==> config.mk <==
export PLATFORM = ihp-sg13g2
export DESIGN_NAME = inst_fetch
export DESIGN_NICKNAME = d
export VERILOG_FILES = /design/src/rtl/inst_fetch.sv
export SDC_FILE = /design/constraint.sdc
export NUM_CORES = 1
export LEC_CHECK = 0
export BUFFER_PORTS_ARGS = -buffer_cell sg13g2_buf_2
export CAP_MARGIN = 25
export CORE_MARGIN = 20
export CORE_UTILIZATION = 46
export DETAILED_ROUTE_END_ITERATION = 8
export PLACE_DENSITY = 0.69
export SYNTH_ARGS = -nofsm -noshare
export SYNTH_HDL_FRONTEND = slang
export SYNTH_SLANG_ARGS = --single-unit
==> constraint.sdc <==
create_clock -name clk -period 2.2 [get_ports clk]
set_clock_uncertainty 0.05 [all_clocks]
set_input_delay 0.11 -clock clk [delete_from_list [all_inputs] [get_ports clk]]
set_output_delay 0.11 -clock clk [all_outputs]
set_load 0.01 [all_outputs]
==> src/rtl/inst_fetch.sv <==
// inst_fetch: instruction fetch stage.
// Issues one instruction memory request per PC value and presents the
// returned word to decode together with its address and address + 4.
// A skid register holds a word that returns while decode is stalled on
// the previous one. A flush drops everything, including a request still
// in flight.
// Optional feature: define IF_TIMEOUT_EN to abort a fetch after
// TIMEOUT_CYCLES cycles without an ack. The abort raises a sticky
// fetch_err, and the same address is then fetched again.

module inst_fetch #(
  parameter int TIMEOUT_CYCLES = 16
) (
  input  logic        clk,
  input  logic        rst,
  input  logic [31:0] pc_in,
  output logic        pc_en,
  output logic        imem_req,
  output logic [31:0] imem_addr,
  input  logic        imem_ack,
  input  logic [31:0] imem_rdata,
  input  logic        stall,
  input  logic        flush,
  output logic        if_valid,
  output logic [31:0] if_instr,
  output logic [31:0] if_pc,
  output logic [31:0] if_pc_plus4,
  output logic        fetch_err
);

  typedef enum logic [1:0] {
    IDLE  = 2'd0,
    FETCH = 2'd1,
    HOLD  = 2'd2
  } state_t;

  state_t      state;
  state_t      state_next;
  logic [31:0] req_addr;
  logic [31:0] skid_instr;
  logic [31:0] skid_pc;
  logic        drop;
  logic        timeout_hit;
  logic        load_fetch;
  logic        load_hold;
  logic        to_hold;

  assign imem_addr = req_addr;

`ifdef IF_TIMEOUT_EN
  logic [31:0] wait_cnt;
  logic        err_q;

  assign timeout_hit = (state == FETCH) && !imem_ack &&
                       (wait_cnt == 32'(TIMEOUT_CYCLES - 1));
  assign fetch_err   = err_q;

  // Count consecutive unacknowledged fetch cycles; the error flag stays set until reset
  always_ff @(posedge clk) begin
    if (rst) begin
      wait_cnt <= '0;
      err_q    <= 1'b0;
    end else if (state == FETCH && !imem_ack) begin
      if (timeout_hit) begin
        wait_cnt <= '0;
        err_q    <= 1'b1;
      end else begin
        wait_cnt <= wait_cnt + 32'd1;
      end
    end else begin
      wait_cnt <= '0;
    end
  end
`else
  assign timeout_hit = 1'b0;
  assign fetch_err   = 1'b0;
`endif

  // State register
  always_ff @(posedge clk) begin
    if (rst) state <= IDLE;
    else     state <= state_next;
  end

  // Next state, memory request, PC advance pulse and datapath load strobes.
  // A flush seen in IDLE keeps us there one more cycle so the redirected pc_in is latched.
  always_comb begin
    state_next = state;
    pc_en      = 1'b0;
    imem_req   = 1'b0;
    load_fetch = 1'b0;
    load_hold  = 1'b0;
    to_hold    = 1'b0;
    case (state)
      IDLE: begin
        if (!flush) state_next = FETCH;
      end
      FETCH: begin
        imem_req = 1'b1;
        if (imem_ack) begin
          if (flush || drop) begin
            state_next = IDLE;
          end else if (!if_valid || !stall) begin
            load_fetch = 1'b1;
            pc_en      = 1'b1;
            state_next = IDLE;
          end else begin
            to_hold    = 1'b1;
            state_next = HOLD;
          end
        end else if (timeout_hit) begin
          state_next = IDLE;
        end
      end
      HOLD: begin
        if (flush) begin
          state_next = IDLE;
        end else if (!stall) begin
          load_hold  = 1'b1;
          pc_en      = 1'b1;
          state_next = IDLE;
        end
      end
      default: state_next = IDLE;
    endcase
    if (rst) begin
      pc_en    = 1'b0;
      imem_req = 1'b0;
    end
  end

  // Request address, skid register, drop flag and the registered decode outputs
  always_ff @(posedge clk) begin
    if (rst) begin
      req_addr    <= '0;
      skid_instr  <= '0;
      skid_pc     <= '0;
      drop        <= 1'b0;
      if_valid    <= 1'b0;
      if_instr    <= '0;
      if_pc       <= '0;
      if_pc_plus4 <= '0;
    end else begin
      if (state == IDLE) req_addr <= pc_in;

      if (flush) begin
        skid_instr <= '0;
        skid_pc    <= '0;
      end else if (to_hold) begin
        skid_instr <= imem_rdata;
        skid_pc    <= req_addr;
      end

      if (state == FETCH) begin
        if (imem_ack || timeout_hit) drop <= 1'b0;
        else if (flush)              drop <= 1'b1;
      end else begin
        drop <= 1'b0;
      end

      if (flush) begin
        if_valid <= 1'b0;
      end else if (load_fetch) begin
        if_valid    <= 1'b1;
        if_instr    <= imem_rdata;
        if_pc       <= req_addr;
        if_pc_plus4 <= req_addr + 32'd4;
      end else if (load_hold) begin
        if_valid    <= 1'b1;
        if_instr    <= skid_instr;
        if_pc       <= skid_pc;
        if_pc_plus4 <= skid_pc + 32'd4;
      end else if (if_valid && !stall) begin
        if_valid <= 1'b0;
      end
    end
  end

endmodule

After elaboration in Yosys (flattened, before gate mapping):

Index checks and enable logic that the tools add are counted.

* output and inout port bits: 132
* register bits after elaboration: 196
* logic and storage cells: 61

* equal/unequal tests: 5
* reductions and logical operators: 12
* add/sub/neg operators: 2
* muxes and demuxes: 31
* bitwise operators: 2

Operators by type and width (number)
* $mux W32: 6
* $add A32 B3 Y32 const B: 2
* $mux W1: 17
* $mux W2: 6
* $pmux W2 S3: 1
* $ne A2 B2 Y1 const B: 2
* $ne A3 B3 Y1 const B: 1
* $reduce_and A3 Y1: 1
* $reduce_bool A3 Y1: 1
* $reduce_or A3 Y1: 1
* $eq A2 B1 Y1 const B: 1
* $eq A2 B2 Y1 const B: 1
* $logic_not A1 Y1: 2
* $logic_not A2 Y1: 1
* $logic_or A1 B1 Y1: 2
* $not A1 Y1: 2
* $pmux W1 S2: 1
* $reduce_and A2 Y1: 1
* $reduce_bool A2 Y1: 1
* $reduce_or A2 Y1: 1
* $logic_and A1 B1 Y1: 1

Depth between registers and ports, before layout:

Gate-level depths: netlist of the first run.

* depth in word-level cells: 8
* mapped depth: 11

Least setup slack after synthesis of the first run:

No wires, ideal clock.

* path kind: flip-flop to flip-flop
* start: register state[0]
* end: register if_pc_plus4[30]
* stages on the path, launching flop included: 11
* setup time: 121 ps
* required time: 2029 ps
* arrival: 1553 ps
* slack: 475 ps
* cells stage by stage: dfrbpq_1 > buf_8 > nor2b_2 > and4_1 > buf_2 > mux2_1 > buf_2 > nor4_2 > nand4_1 > and3_1 > or3_1

* longest elaborated chain between the ends: 4
* elaborated cells between the ends (all ways): 7
* those cells by class: eq/ne: 2; mux: 3; reduce/logical: 2

Ends and longest elaborated chain
* from (decl): RTL line 37 `state_t state;`
* from (signal assigned): RTL line 82 `else state <= state_next;`
* $eq A2 B1 Y1 / $eq A2 B2 Y1 (equally long branches): RTL line 94 `case (state)`
* $mux W1: RTL line 94
* $reduce_bool A2 Y1 (no source line)
* $reduce_and A2 Y1 (no source line)
* to (signal assigned): RTL line 167 `if_pc_plus4 <= req_addr + 32'd4;`
* to (signal assigned): RTL line 172 `if_pc_plus4 <= skid_pc + 32'd4;`
* to (decl): RTL line 27 `output logic [31:0] if_pc_plus4,`

Parallel ways exist; a longest one is shown, timed or not.
A chain may end at the register's enable or synchronous reset.

Worst setup path in the final report of the first run:

* start: register state[0]
* end: output port pc_en

* longest elaborated chain between the ends: 3
* elaborated cells between the ends (all ways): 4
* those cells by class: eq/ne: 2; mux: 2

Ends and longest elaborated chain
* $eq A2 B2 Y1 / $eq A2 B1 Y1 (equally long branches): RTL line 94
* $pmux W1 S2 *: RTL line 94
* $mux W1 *: RTL line 126 `if (rst) begin`
* to (decl): RTL line 17 `output logic pc_en,`

Every way passes the cells marked *; elsewhere a longest branch is shown, timed or not.

==> reports/qor.log, run 1 <==
qor: hold_path.worst_hold_path_type in -> reg
qor: global_routing.grtUsageTotal 9.09%
qor: critical_path.crit_arrival 1.85 ns
qor: finish.design.final.nets 1695
qor: finish.fraction_of_layout_cells_with_a_size_suffix_above_1 16.6%
qor: placed_design.numPortBuffers 199
qor: critical_path.worstSetupEndpointType output pin
qor: timing.whs 0.235 ns
qor: synth.synth-simple-area-share 24.7%
qor: routing.routed_wire_length_per_instance 23.7 um
qor: outcome.result_of_the_run complete, but fails checks
qor: global_routing.initial_antenna_violation_count 0
qor: timing.rel_slew_slack 84.2%
qor: synth.synth.mux.area_fraction 7.07%
qor: die.initial_utilization 46.9%
qor: timing.timing_worst_slew_pin_value 0.395 ns
qor: timing.fanout_violations 1
qor: timing.report.final.slew_viol_count 0
qor: critical_path.timing.critical_path.cells nor2b_2 -> and4_1 -> buf_2 -> or2_1 -> nand2b_2 -> inv_1 -> buf_2
qor: synth.synth_comb_area_leader simple AND/OR/NAND/NOR gates
qor: routing.first_iter_violations 405
qor: critical_path.crit_path_frequent_cell sg13g2_buf_2
qor: global_routing.grt_max_degree 17
qor: routing.routed_via_count 8503
qor: finish.post-route-util 62.8%
qor: clocking.postcts_setup_bufs 0
qor: routing.ant_nets 0
qor: die.core 0.0378 mm^2
qor: critical_path.worst_ep_required_time 2.04 ns
qor: global_routing.number_of_global_route_vias_before_repair 8836
qor: die.n_tap_cell 0
qor: routing.drt-vias-per-instance 5.23
qor: die.die_width 236 um
qor: placed_design.hpwl 30.4 mm
qor: clocking.cts_htree_levels 5
qor: clocking.clkLatencyLatePin 0.37 ns
qor: synth.count_of_cell_types_in_the_netlist 31
qor: clocking.tritoncts.num_buffers 49
qor: critical_path.critical_path_class reg -> out
qor: timing.final_hold_viol_count 0
qor: timing.fin_crit_sh 91.2%
qor: synth.netlist.top_cell.by_area sg13g2_dfrbpq_1
qor: timing.fmax 499 MHz
qor: synth.ys_ff_latch 194
qor: routing.routed_wl 38.5 mm
qor: clocking.clk_root_buffer_cell sg13g2_buf_8
qor: synth.yosys.area.top_type_share 53.7%
qor: synth.syn_inst 1094
qor: clocking.tritoncts done
qor: synth.synth.yosys.seq_area_share 53.7%
qor: hold_path.hold_depth 4
qor: synth.ys.warnings.count 1
qor: synth.avgSynthCellArea 16.2 um^2
qor: synth.synth-compound-area-share 7.81%
qor: global_routing.wire_length_of_the_first_global_routing_pass 58.9 mm
qor: outcome.failed_checks max-fanout violations
qor: power.p_leak 1020 nW
qor: flow_run.max_capacitance_violation_total 0
qor: timing.final.min_clock_period 2.01 ns
qor: power.worst_ir_drop_vdd 8610 uV
qor: routing.detailed_routing_iteration_count_for_the_pre_antenna_repair_pass 4
qor: critical_path.crit_path_max_fanout 8
qor: clocking.clock_sink_count 194
qor: synth.synth.top_cells.by_count sg13g2_nand2_1 (238), sg13g2_dfrbpq_1 (194), sg13g2_nor2_1 (147), sg13g2_a21oi_1 (124), sg13g2_buf_1 (80)
qor: clocking.clkTransAtPathRegs 0.03 ns
qor: power.power-per-cell-area 365 mW/mm^2
qor: critical_path.timing.reg2reg.worst_path_depth 8
qor: routing.remaining_drc_errors 0
qor: synth.synthesized_area 0.0177 mm^2
qor: finish.n_antenna_cell 0
qor: finish.area_growth 33.9%
qor: die.floorplan.die_area 0.0558 mm^2
qor: timing.report.final.setup_viol 0
qor: critical_path.worst_path_max_delay_cell sg13g2_and4_1
qor: synth.yosys-top-cells-area sg13g2_dfrbpq_1 (54%), sg13g2_nand2_1 (9.8%), sg13g2_mux2_1 (7.1%), sg13g2_a21oi_1 (6.4%), sg13g2_nor2_1 (6.0%)
qor: global_routing.gr-total-overflow 0
qor: die.ioPinCount 201
qor: finish.layout.cells.non_filler 1626
qor: critical_path.slowest_delay 0.30 ns
qor: timing.setup_repair_after_global_routing_missed_its_margin false
qor: finish.n_fill_cell 1955
qor: synth.synthXorXnorAreaFrac 1.56%
qor: die.rows 51
qor: synth.synthFlopType sg13g2_dfrbpq_1
qor: placed_design.dp.cells 1506
qor: timing.final.setup.tns 0 ns
qor: die.dieHeight 236 um
qor: synth.yosys.cell_count.top_type sg13g2_nand2_1
qor: placed_design.gp_congestion 0.537
qor: power.totalPowerFinal 8.64 mW
qor: clocking.cts.path.max_buffers 3
qor: critical_path.critPathLaunchType flip-flop
[critical path, delay by kind of cell, from the launching register on]
kind	cells	cell delay (ns)
and+or+nand+nor	4	0.81
DFF	1	0.23
buffers and inverters	3	0.43
[path summary, 6_finish.rpt]
path / startpoint / endpoint / slack [ns]
worst max-delay path: state[0] / pc_en / 0.19
worst max register to register: state[0] / if_pc_plus4[31] / 0.21
worst min register to register: if_pc_plus4[18] / if_pc_plus4[18] / 0.24
worst min-delay path: pc_in[15] / imem_addr[15] / 0.24
[registers in the layout (all words and copies together) (netlist names)]
signal       flops
if_pc           32
skid_instr      32
if_valid         1
drop             1
state            2
imem_addr       32
if_pc_plus4     30
skid_pc         32
if_instr        32
[per-layer routing]
metal | global-route usage, % | wire [um] | up-vias
Metal2 | 22.1 | 20000 | 3774
Metal5 | 0 | 0 | -
Metal4 | 0 | 556 | 0
Metal1 | - | - | 4648
Metal3 | 15.0 | 17900 | 81
[power breakdown]
group          total [mW]  internal (mW)  switching [mW]
Combinational       0.483          0.230           0.253
Sequential           4.93           4.88          0.0530
Clock                3.23           2.16            1.07
Total                8.64           7.27            1.37
[metrics by stage]
| stage | cell area [um^2] | setup WS [ns] |
|---|---|---|
| 4_1_cts | 23700 | 0.0812 |
| 3_5_place_dp | 21100 | 0.225 |
| 3_3_place_gp | 21100 | 0.270 |
| 2_1_floorplan | 19100 | 0.475 |
| 6_report | 23700 | 0.194 |
| 5_1_grt | 23700 | 0.0392 |
[layout make-up]
cell class                 count  area (um^2)  area share [%]
clock inverter                 2         10.9          0.0459
timing repair buffer         390         3890            16.4
inverter                      16         87.1           0.367
tie                          195         1420            5.97
sequential                   194         9500            40.1
multi-input combinational    780         7300            30.8
clock buffer                  49         1500            6.34
[timing repair]
action                                 4_1_cts  5_1_grt
gates resized for setup                      0        1
endpoints found under the hold margin      102        0
hold buffers                                69        0
setup endpoints to repair                    0        1
[logic make-up (layout without fill, tap and decap cells)]
kind of cell              after synthesis  in the layout
xor gates and xnor gates               19             19
DFF                                   194            194
muxes                                  69             69
AOI/OAI and AO/OA                     150            150
other                                   2            195
buffers and inverters                 118            457
and+or+nand+nor                       542            542
[layout by cell type, fill, tap and decap left out, types with 8 or more instances in the layout]
| cell type | n |
|---|---|
| sg13g2_nand2_1 | 238 |
| sg13g2_buf_2 | 213 |
| sg13g2_dfrbpq_1 | 194 |
| sg13g2_tiehi | 194 |
| sg13g2_nor2_1 | 147 |
| sg13g2_a21oi_1 | 124 |
| sg13g2_buf_1 | 104 |
| sg13g2_nor3_1 | 78 |
| sg13g2_mux2_1 | 69 |
| sg13g2_dlygate4sd3_1 | 69 |
| sg13g2_buf_8 | 35 |
| sg13g2_o21ai_1 | 21 |
| sg13g2_inv_1 | 18 |
| sg13g2_nand3_1 | 17 |
| sg13g2_buf_16 | 16 |
| sg13g2_nand4_1 | 13 |
| sg13g2_xor2_1 | 12 |
| sg13g2_nand3b_1 | 9 |
| sg13g2_or3_1 | 8 |
Note: power is estimated with default switching activity, not from simulation.
==> run 2, diff against run 1 <==
==> config.mk (replaced) <==
export PLATFORM = ihp-sg13g2
export DESIGN_NAME = inst_fetch
export DESIGN_NICKNAME = d
export VERILOG_FILES = /design/src/rtl/inst_fetch.sv
export SDC_FILE = /design/constraint.sdc
export NUM_CORES = 1
export LEC_CHECK = 0
export CAP_MARGIN = 25
export CORE_MARGIN = 20
export CORE_UTILIZATION = 46
export DETAILED_ROUTE_END_ITERATION = 8
export DONT_BUFFER_PORTS = 1
export GPL_TIMING_DRIVEN = 0
export SYNTH_ARGS = -nofsm -noshare
export SYNTH_HDL_FRONTEND = slang
export SYNTH_SLANG_ARGS = --single-unit
==> run 2 against run 1 <==
The run still ends with max-fanout violations unresolved. Flip-flop and latch count is the same. Worst hold slack worse by 0.20 ns. Highest routed layer unchanged. Power down 0.22%. Setup slack lost 0.080 ns. Combinational power fell by 17%. Die area is the same. Clock power is essentially flat. Critical endpoint is now if_pc_plus4[25]. Sequential power is essentially flat. Critical path type is now reg -> reg.
==> reports/qor.log, run 2 (synthesized netlist as in run 1, its figures left out) <==
qor: placed_design.hpwl 33.9 mm
qor: global_routing.initial_antenna_violation_count 0
qor: die.dieHeight 236 um
qor: routing.detailed_routing_iteration_count_for_the_pre_antenna_repair_pass 4
qor: routing.drt-vias-per-instance 5.63
qor: critical_path.critical_path_class reg -> reg
qor: die.rows 51
qor: die.initial_utilization 46.9%
qor: power.totalPowerFinal 8.62 mW
qor: clocking.clock_sink_count 194
qor: clocking.cts.path.max_buffers 3
qor: placed_design.gp_congestion 0.532
qor: clocking.clkLatencyLatePin 0.38 ns
qor: die.n_tap_cell 0
qor: routing.ant_nets 0
qor: global_routing.wire_length_of_the_first_global_routing_pass 63.1 mm
qor: global_routing.grt_max_degree 17
qor: finish.area_growth 26.3%
qor: outcome.result_of_the_run complete, but fails checks
qor: routing.routed_wl 43.2 mm
qor: die.core 0.0378 mm^2
qor: global_routing.grt_util_metal3 16.4%
qor: power.worst_ir_drop_vdd 11700 uV
qor: timing.final.min_clock_period 2.09 ns
qor: finish.most_common_cell_after_layout_fill_and_taps_aside sg13g2_nand2_1
qor: critical_path.crit_arrival 2.29 ns
qor: die.floorplan.die_area 0.0558 mm^2
qor: timing.rel_slew_slack 81.3%
qor: timing.fanout_violations 1
qor: global_routing.grtUsageTotal 10.2%
qor: die.die_width 236 um
qor: timing.final.setup.tns 0 ns
qor: clocking.clk_root_buffer_cell sg13g2_buf_8
qor: critical_path.worst_ep_required_time 2.41 ns
qor: critical_path.worstSetupEndpointType flip-flop
qor: timing.report.final.setup_viol 0
qor: clocking.tritoncts.num_buffers 49
qor: placed_design.numPortBuffers 0
qor: finish.design.final.nets 1550
qor: die.ioPinCount 201
qor: hold_path.worst_hold_path_type in -> reg
qor: routing.routed_wire_length_per_instance 29.2 um
qor: critical_path.critPathLaunchType flip-flop
qor: power.power-per-cell-area 386 mW/mm^2
qor: clocking.cts_htree_levels 5
qor: flow_run.max_capacitance_violation_total 0
qor: finish.mostFrequentLayoutCells sg13g2_nand2_1 (238), sg13g2_dfrbpq_1 (194), sg13g2_tiehi (194), sg13g2_nor2_1 (147), sg13g2_buf_1 (140)
qor: timing.timing_worst_slew_pin_value 0.468 ns
qor: finish.n_antenna_cell 0
qor: timing.report.final.slew_viol_count 0
qor: clocking.tritoncts done
qor: clocking.clkTransAtPathRegs 0.03 ns
qor: critical_path.crit_path_max_fanout 8
qor: global_routing.groute.layer.metal2.usage 25.1%
qor: outcome.failed_checks max-fanout violations
qor: finish.fraction_of_layout_cells_with_a_size_suffix_above_1 6.01%
qor: timing.final_hold_viol_count 0
qor: global_routing.gr-total-overflow 0
qor: global_routing.grtUsagemetal4 0.150%
qor: routing.remaining_drc_errors 0
qor: timing.fmax 479 MHz
qor: global_routing.grt_most_used_layer Metal2
qor: timing.setup_repair_after_global_routing_missed_its_margin false
qor: routing.first_iter_violations 391
qor: timing.fin_crit_sh 94.8%
qor: power.p_leak 1080 nW
qor: global_routing.number_of_global_route_vias_before_repair 8402
qor: routing.routed_via_count 8343
-- run 2: worst max-delay path, cell delays in order (launching register included) --
cell             delay [ns]
sg13g2_dfrbpq_1        0.18
sg13g2_buf_8           0.08
sg13g2_nor2b_2         0.13
sg13g2_and4_1          0.18
sg13g2_buf_4           0.13
sg13g2_mux2_1          0.17
sg13g2_buf_2           0.12
sg13g2_nor4_2          0.16
sg13g2_buf_2           0.13
sg13g2_buf_2           0.12
sg13g2_nand3_1         0.10
sg13g2_a221oi_1        0.26
sg13g2_a21o_1          0.17
-- run 2: final cells by class --
| type | instances | area, um^2 |
|---|---|---|
| tie cells | 195 | 1420 |
| multi-input cells | 780 | 7290 |
| clock buffers | 49 | 1500 |
| fillers | 1999 | 15400 |
| clock inverters | 2 | 10.9 |
| plain buffers | 102 | 826 |
| inverters | 16 | 88.9 |
| flip-flops and latches | 194 | 9500 |
| repair buffers | 143 | 1720 |
-- run 2: worst paths after layout --
| check | start | end | slack [ns] | cells past startpoint |
|---|---|---|---|---|
| worst min-delay path | rst | if_pc[0] | 0.03 | 3 |
| worst max register to register | state[0] | if_pc_plus4[25] | 0.11 | 12 |
| worst min register to register | skid_instr[22] | skid_instr[22] | 0.24 | 2 |
| worst max-delay path | state[0] | if_pc_plus4[25] | 0.11 | 12 |
-- run 2: power breakdown --
part,total (mW),switching [mW],internal (mW)
sequential,4.96,0.0807,4.88
clock,3.26,1.10,2.16
combinational,0.402,0.230,0.171
total,8.62,1.41,7.21
-- run 2: metrics by stage --
step                      util [%]  hold WS, ns  instances  area, um^2  setup slack (ns)
after floorplan                  -        0.146       1287       19100             0.475
after global placement        50.6        0.155       1287       19100             0.127
after detailed placement      52.0        0.158       1359       19600            -0.363
after CTS                     59.1       0.0121       1479       22300           0.00512
after global routing          59.2       0.0266       1481       22400           0.00559
final                         59.2       0.0332       1481       22400             0.114
-- run 2: routing by layer --
metal	routed length, um	vias up
Metal1	-	4383
Metal3	19500	157
Metal2	22600	3803
Metal4	1130	0
Metal5	0	-
-- run 2: what timing repair did --
item / 4_1_cts / 5_1_grt
hold buffers: 69 / 0
endpoints found under the setup margin: 51 / 46
endpoints found under the hold margin: 100 / 0
pin swaps: 0 / 2
resized for setup: 10 / 12
setup buffers: 0 / 1
==> run 3, diff against run 2 <==
--- a/config.mk
+++ b/config.mk
@@ -5,12 +5,13 @@
 export SDC_FILE = /design/constraint.sdc
 export NUM_CORES = 1
 export LEC_CHECK = 0
-export CAP_MARGIN = 25
+export CAP_MARGIN = 20
 export CORE_MARGIN = 20
 export CORE_UTILIZATION = 46
 export DETAILED_ROUTE_END_ITERATION = 8
 export DONT_BUFFER_PORTS = 1
 export GPL_TIMING_DRIVEN = 0
+export SETUP_SLACK_MARGIN = 0.15
 export SYNTH_ARGS = -nofsm -noshare
 export SYNTH_HDL_FRONTEND = slang
 export SYNTH_SLANG_ARGS = --single-unit
==> run 3 against run 2 <==
The flow still finishes with violations (max-fanout violations). Register-to-register slack better by 0.07 ns. Critical path depth is 2 higher. Count of clock-buffer cells in the layout is the same. Routed wire length increased by 0.69%. Final cell count up 1.1%.
==> reports/qor.log, run 3 (synthesized netlist as in run 1, its figures left out) <==
qor: power.power-per-cell-area 381 mW/mm^2
qor: die.dieHeight 236 um
qor: finish.most_common_cell_after_layout_fill_and_taps_aside sg13g2_nand2_1
qor: critical_path.timing.critical_path.cells buf_8 -> nor2b_2 -> buf_1 -> and4_1 -> buf_8 -> mux2_1 -> buf_8 -> nor4_2 -> buf_2 -> buf_8 -> buf_1 -> a21oi_1 -> nor4_1 -> o21ai_1
qor: power.total_net_switching_power 1.41 mW
qor: global_routing.grtUsageTotal 10.2%
qor: clocking.cts_htree_levels 5
qor: routing.drt-vias-per-instance 5.65
qor: power.p_leak 1070 nW
qor: routing.routed_wire_length_per_instance 29.1 um
qor: placed_design.hpwl 33.9 mm
qor: clocking.tritoncts.num_buffers 49
qor: timing.rel_slew_slack 81.9%
qor: power.sw_frac_of_total 16.3%
qor: critical_path.critPathLaunchType flip-flop
qor: clocking.cts.path.max_buffers 3
qor: global_routing.wire_length_of_the_first_global_routing_pass 63.2 mm
qor: global_routing.number_of_global_route_vias_before_repair 8401
qor: global_routing.grt_max_degree 17
qor: routing.ant_nets 0
qor: clocking.clkLatencyLatePin 0.38 ns
qor: timing.timing_worst_slew_pin_value 0.455 ns
qor: timing.final.min_clock_period 2.01 ns
qor: die.floorplan.die_area 0.0558 mm^2
qor: outcome.result_of_the_run complete, but fails checks
qor: critical_path.crit_path_max_fanout 8
qor: routing.remaining_drc_errors 0
qor: hold_path.hold_depth 3
qor: hold_path.worst_hold_path_type in -> reg
qor: timing.report.final.setup_viol 0
qor: finish.design.final.nets 1567
qor: power.pwr-share-clk 37.7%
qor: timing.fmax 497 MHz
qor: timing.final.setup.tns 0 ns
qor: global_routing.initial_antenna_violation_count 0
qor: critical_path.worst_ep_required_time 2.40 ns
qor: routing.detailed_routing_iteration_count_for_the_pre_antenna_repair_pass 4
qor: critical_path.crit_path_frequent_cell sg13g2_buf_8
qor: outcome.failed_checks max-fanout violations
qor: finish.area_growth 27.9%
qor: timing.final_hold_viol_count 0
qor: clocking.clock_sink_count 194
qor: critical_path.timing.reg2reg.setup_slack 0.19 ns
qor: timing.setup_repair_after_global_routing_missed_its_margin true
qor: placed_design.numPortBuffers 0
qor: routing.routed_via_count 8459
qor: critical_path.timing.reg2reg.worst_path_depth 14
qor: routing.first_iter_violations 389
qor: critical_path.worst_path_max_delay_cell sg13g2_nor4_1
qor: critical_path.slowest_delay 0.26 ns
qor: critical_path.critical_path_class reg -> reg
qor: clocking.tritoncts done
qor: power.proportion_of_power_drawn_by_flip_flops_and_latches 57.5%
qor: critical_path.timing.rr.end if_pc_plus4[24]
qor: placed_design.gp_congestion 0.532
qor: timing.fin_crit_sh 91.4%
qor: die.n_tap_cell 0
qor: routing.routed_wl 43.5 mm
qor: finish.n_antenna_cell 0
qor: critical_path.critical_path.endpoint if_pc_plus4[24]
qor: critical_path.worstSetupEndpointType flip-flop
qor: critical_path.crit-reg2reg-launch state[0]
qor: finish.mostFrequentLayoutCells sg13g2_nand2_1 (238), sg13g2_tiehi (194), sg13g2_dfrbpq_1 (192), sg13g2_buf_1 (150), sg13g2_nor2_1 (147)
qor: die.rows 51
qor: power.worst_ir_drop_vdd 15700 uV
qor: finish.post-route-util 60.0%
qor: timing.whs 0.0317 ns
qor: clocking.clk_root_buffer_cell sg13g2_buf_8
qor: finish.fraction_of_layout_cells_with_a_size_suffix_above_1 6.54%
qor: clocking.clkTransAtPathRegs 0.03 ns
qor: critical_path.crit_arrival 2.21 ns
qor: power.power_report.internal_total 7.22 mW
qor: critical_path.worstSetupStartpoint state[0]
qor: timing.fanout_violations 1
qor: die.ioPinCount 201
qor: die.core 0.0378 mm^2
qor: die.initial_utilization 46.9%
qor: finish.n_fill_cell 1973
qor: timing.report.final.slew_viol_count 0
qor: global_routing.gr-total-overflow 0
qor: flow_run.max_capacitance_violation_total 0
qor: power.pwr-share-comb 4.8%
qor: die.die_width 236 um
==> run 3: cell count changes in the layout (fill, tap and decap cells not counted), sizes merged <==
cell	change
dlygate4sd3	+1
buf	+16
==> run 3: power groups by stage <==
stage               Clock (mW)  Combinational, mW  Sequential (mW)
finish                    3.26              0.412             4.96
floorplan                    0              0.217             4.97
global placement             0              0.280             5.01
global route              3.46              0.457             4.97
CTS                       3.30              0.392             4.96
detailed placement           0              0.307             5.01
==> run 3: critical path, delay by kind of cell (launching register included) <==
kind / cells / cell delay, ns
DFF: 1 / 0.18
muxes: 1 / 0.18
buffers and inverters: 7 / 0.64
and+or+nand+nor: 4 / 0.68
AOI/OAI and AO/OA: 2 / 0.16
==> run 3: worst min path at each step <==
| stage | start | endpoint | slack (ns) |
|---|---|---|---|
| after floorplan | stall | state[1] | 0.15 |
| final | rst | if_pc[31] | 0.03 |
| after CTS | imem_rdata[1] | if_instr[1] | -0.09 |
| after detailed placement | stall | state[1] | 0.16 |
| after global placement | stall | state[1] | 0.15 |
| after global routing | rst | if_pc[31] | 0.03 |
==> run 3: final cells by class <==
cell class                      count  area (um^2)  share of cell area, %
Sequential cell                   194         9510                   42.0
Multi-Input combinational cell    780         7300                   32.2
Buffer                            102          893                   3.94
Timing Repair Buffer              160         1930                   8.51
Clock inverter                      2         10.9                 0.0481
Inverter                           16         88.9                  0.393
Clock buffer                       49         1500                   6.64
Tie cell                          195         1420                   6.25
==> run 3: stage by stage <==
stage	total power [mW]	instance area [um^2]	worst slack [ns]	instances
finish	8.63	22600	0.189	1498
global route	8.89	22600	0.0874	1498
CTS	8.65	22300	0.142	1480
detailed placement	5.32	19600	-0.363	1359
global placement	5.29	19100	0.127	1287
floorplan	5.19	19100	0.475	1287
==> run 3: repair_timing <==
item                                   CTS  global route
resized for setup                       22            27
hold buffers                            69             1
cloned                                   0             0
setup endpoints to repair               72            53
endpoints found under the hold margin  100             1
pin swaps                                2             8
setup buffers                            1            16
==> run 3: routing by layer <==
metal	wire length [um]	GRT usage [%]	share of wire (%)	vias to the layer above
Metal1	-	-	-	4421
Metal2	22700	25.2	52	3860
Metal3	19600	16.4	45	178
Metal4	1240	0.110	2.8	0
Metal5	0	0	0	-
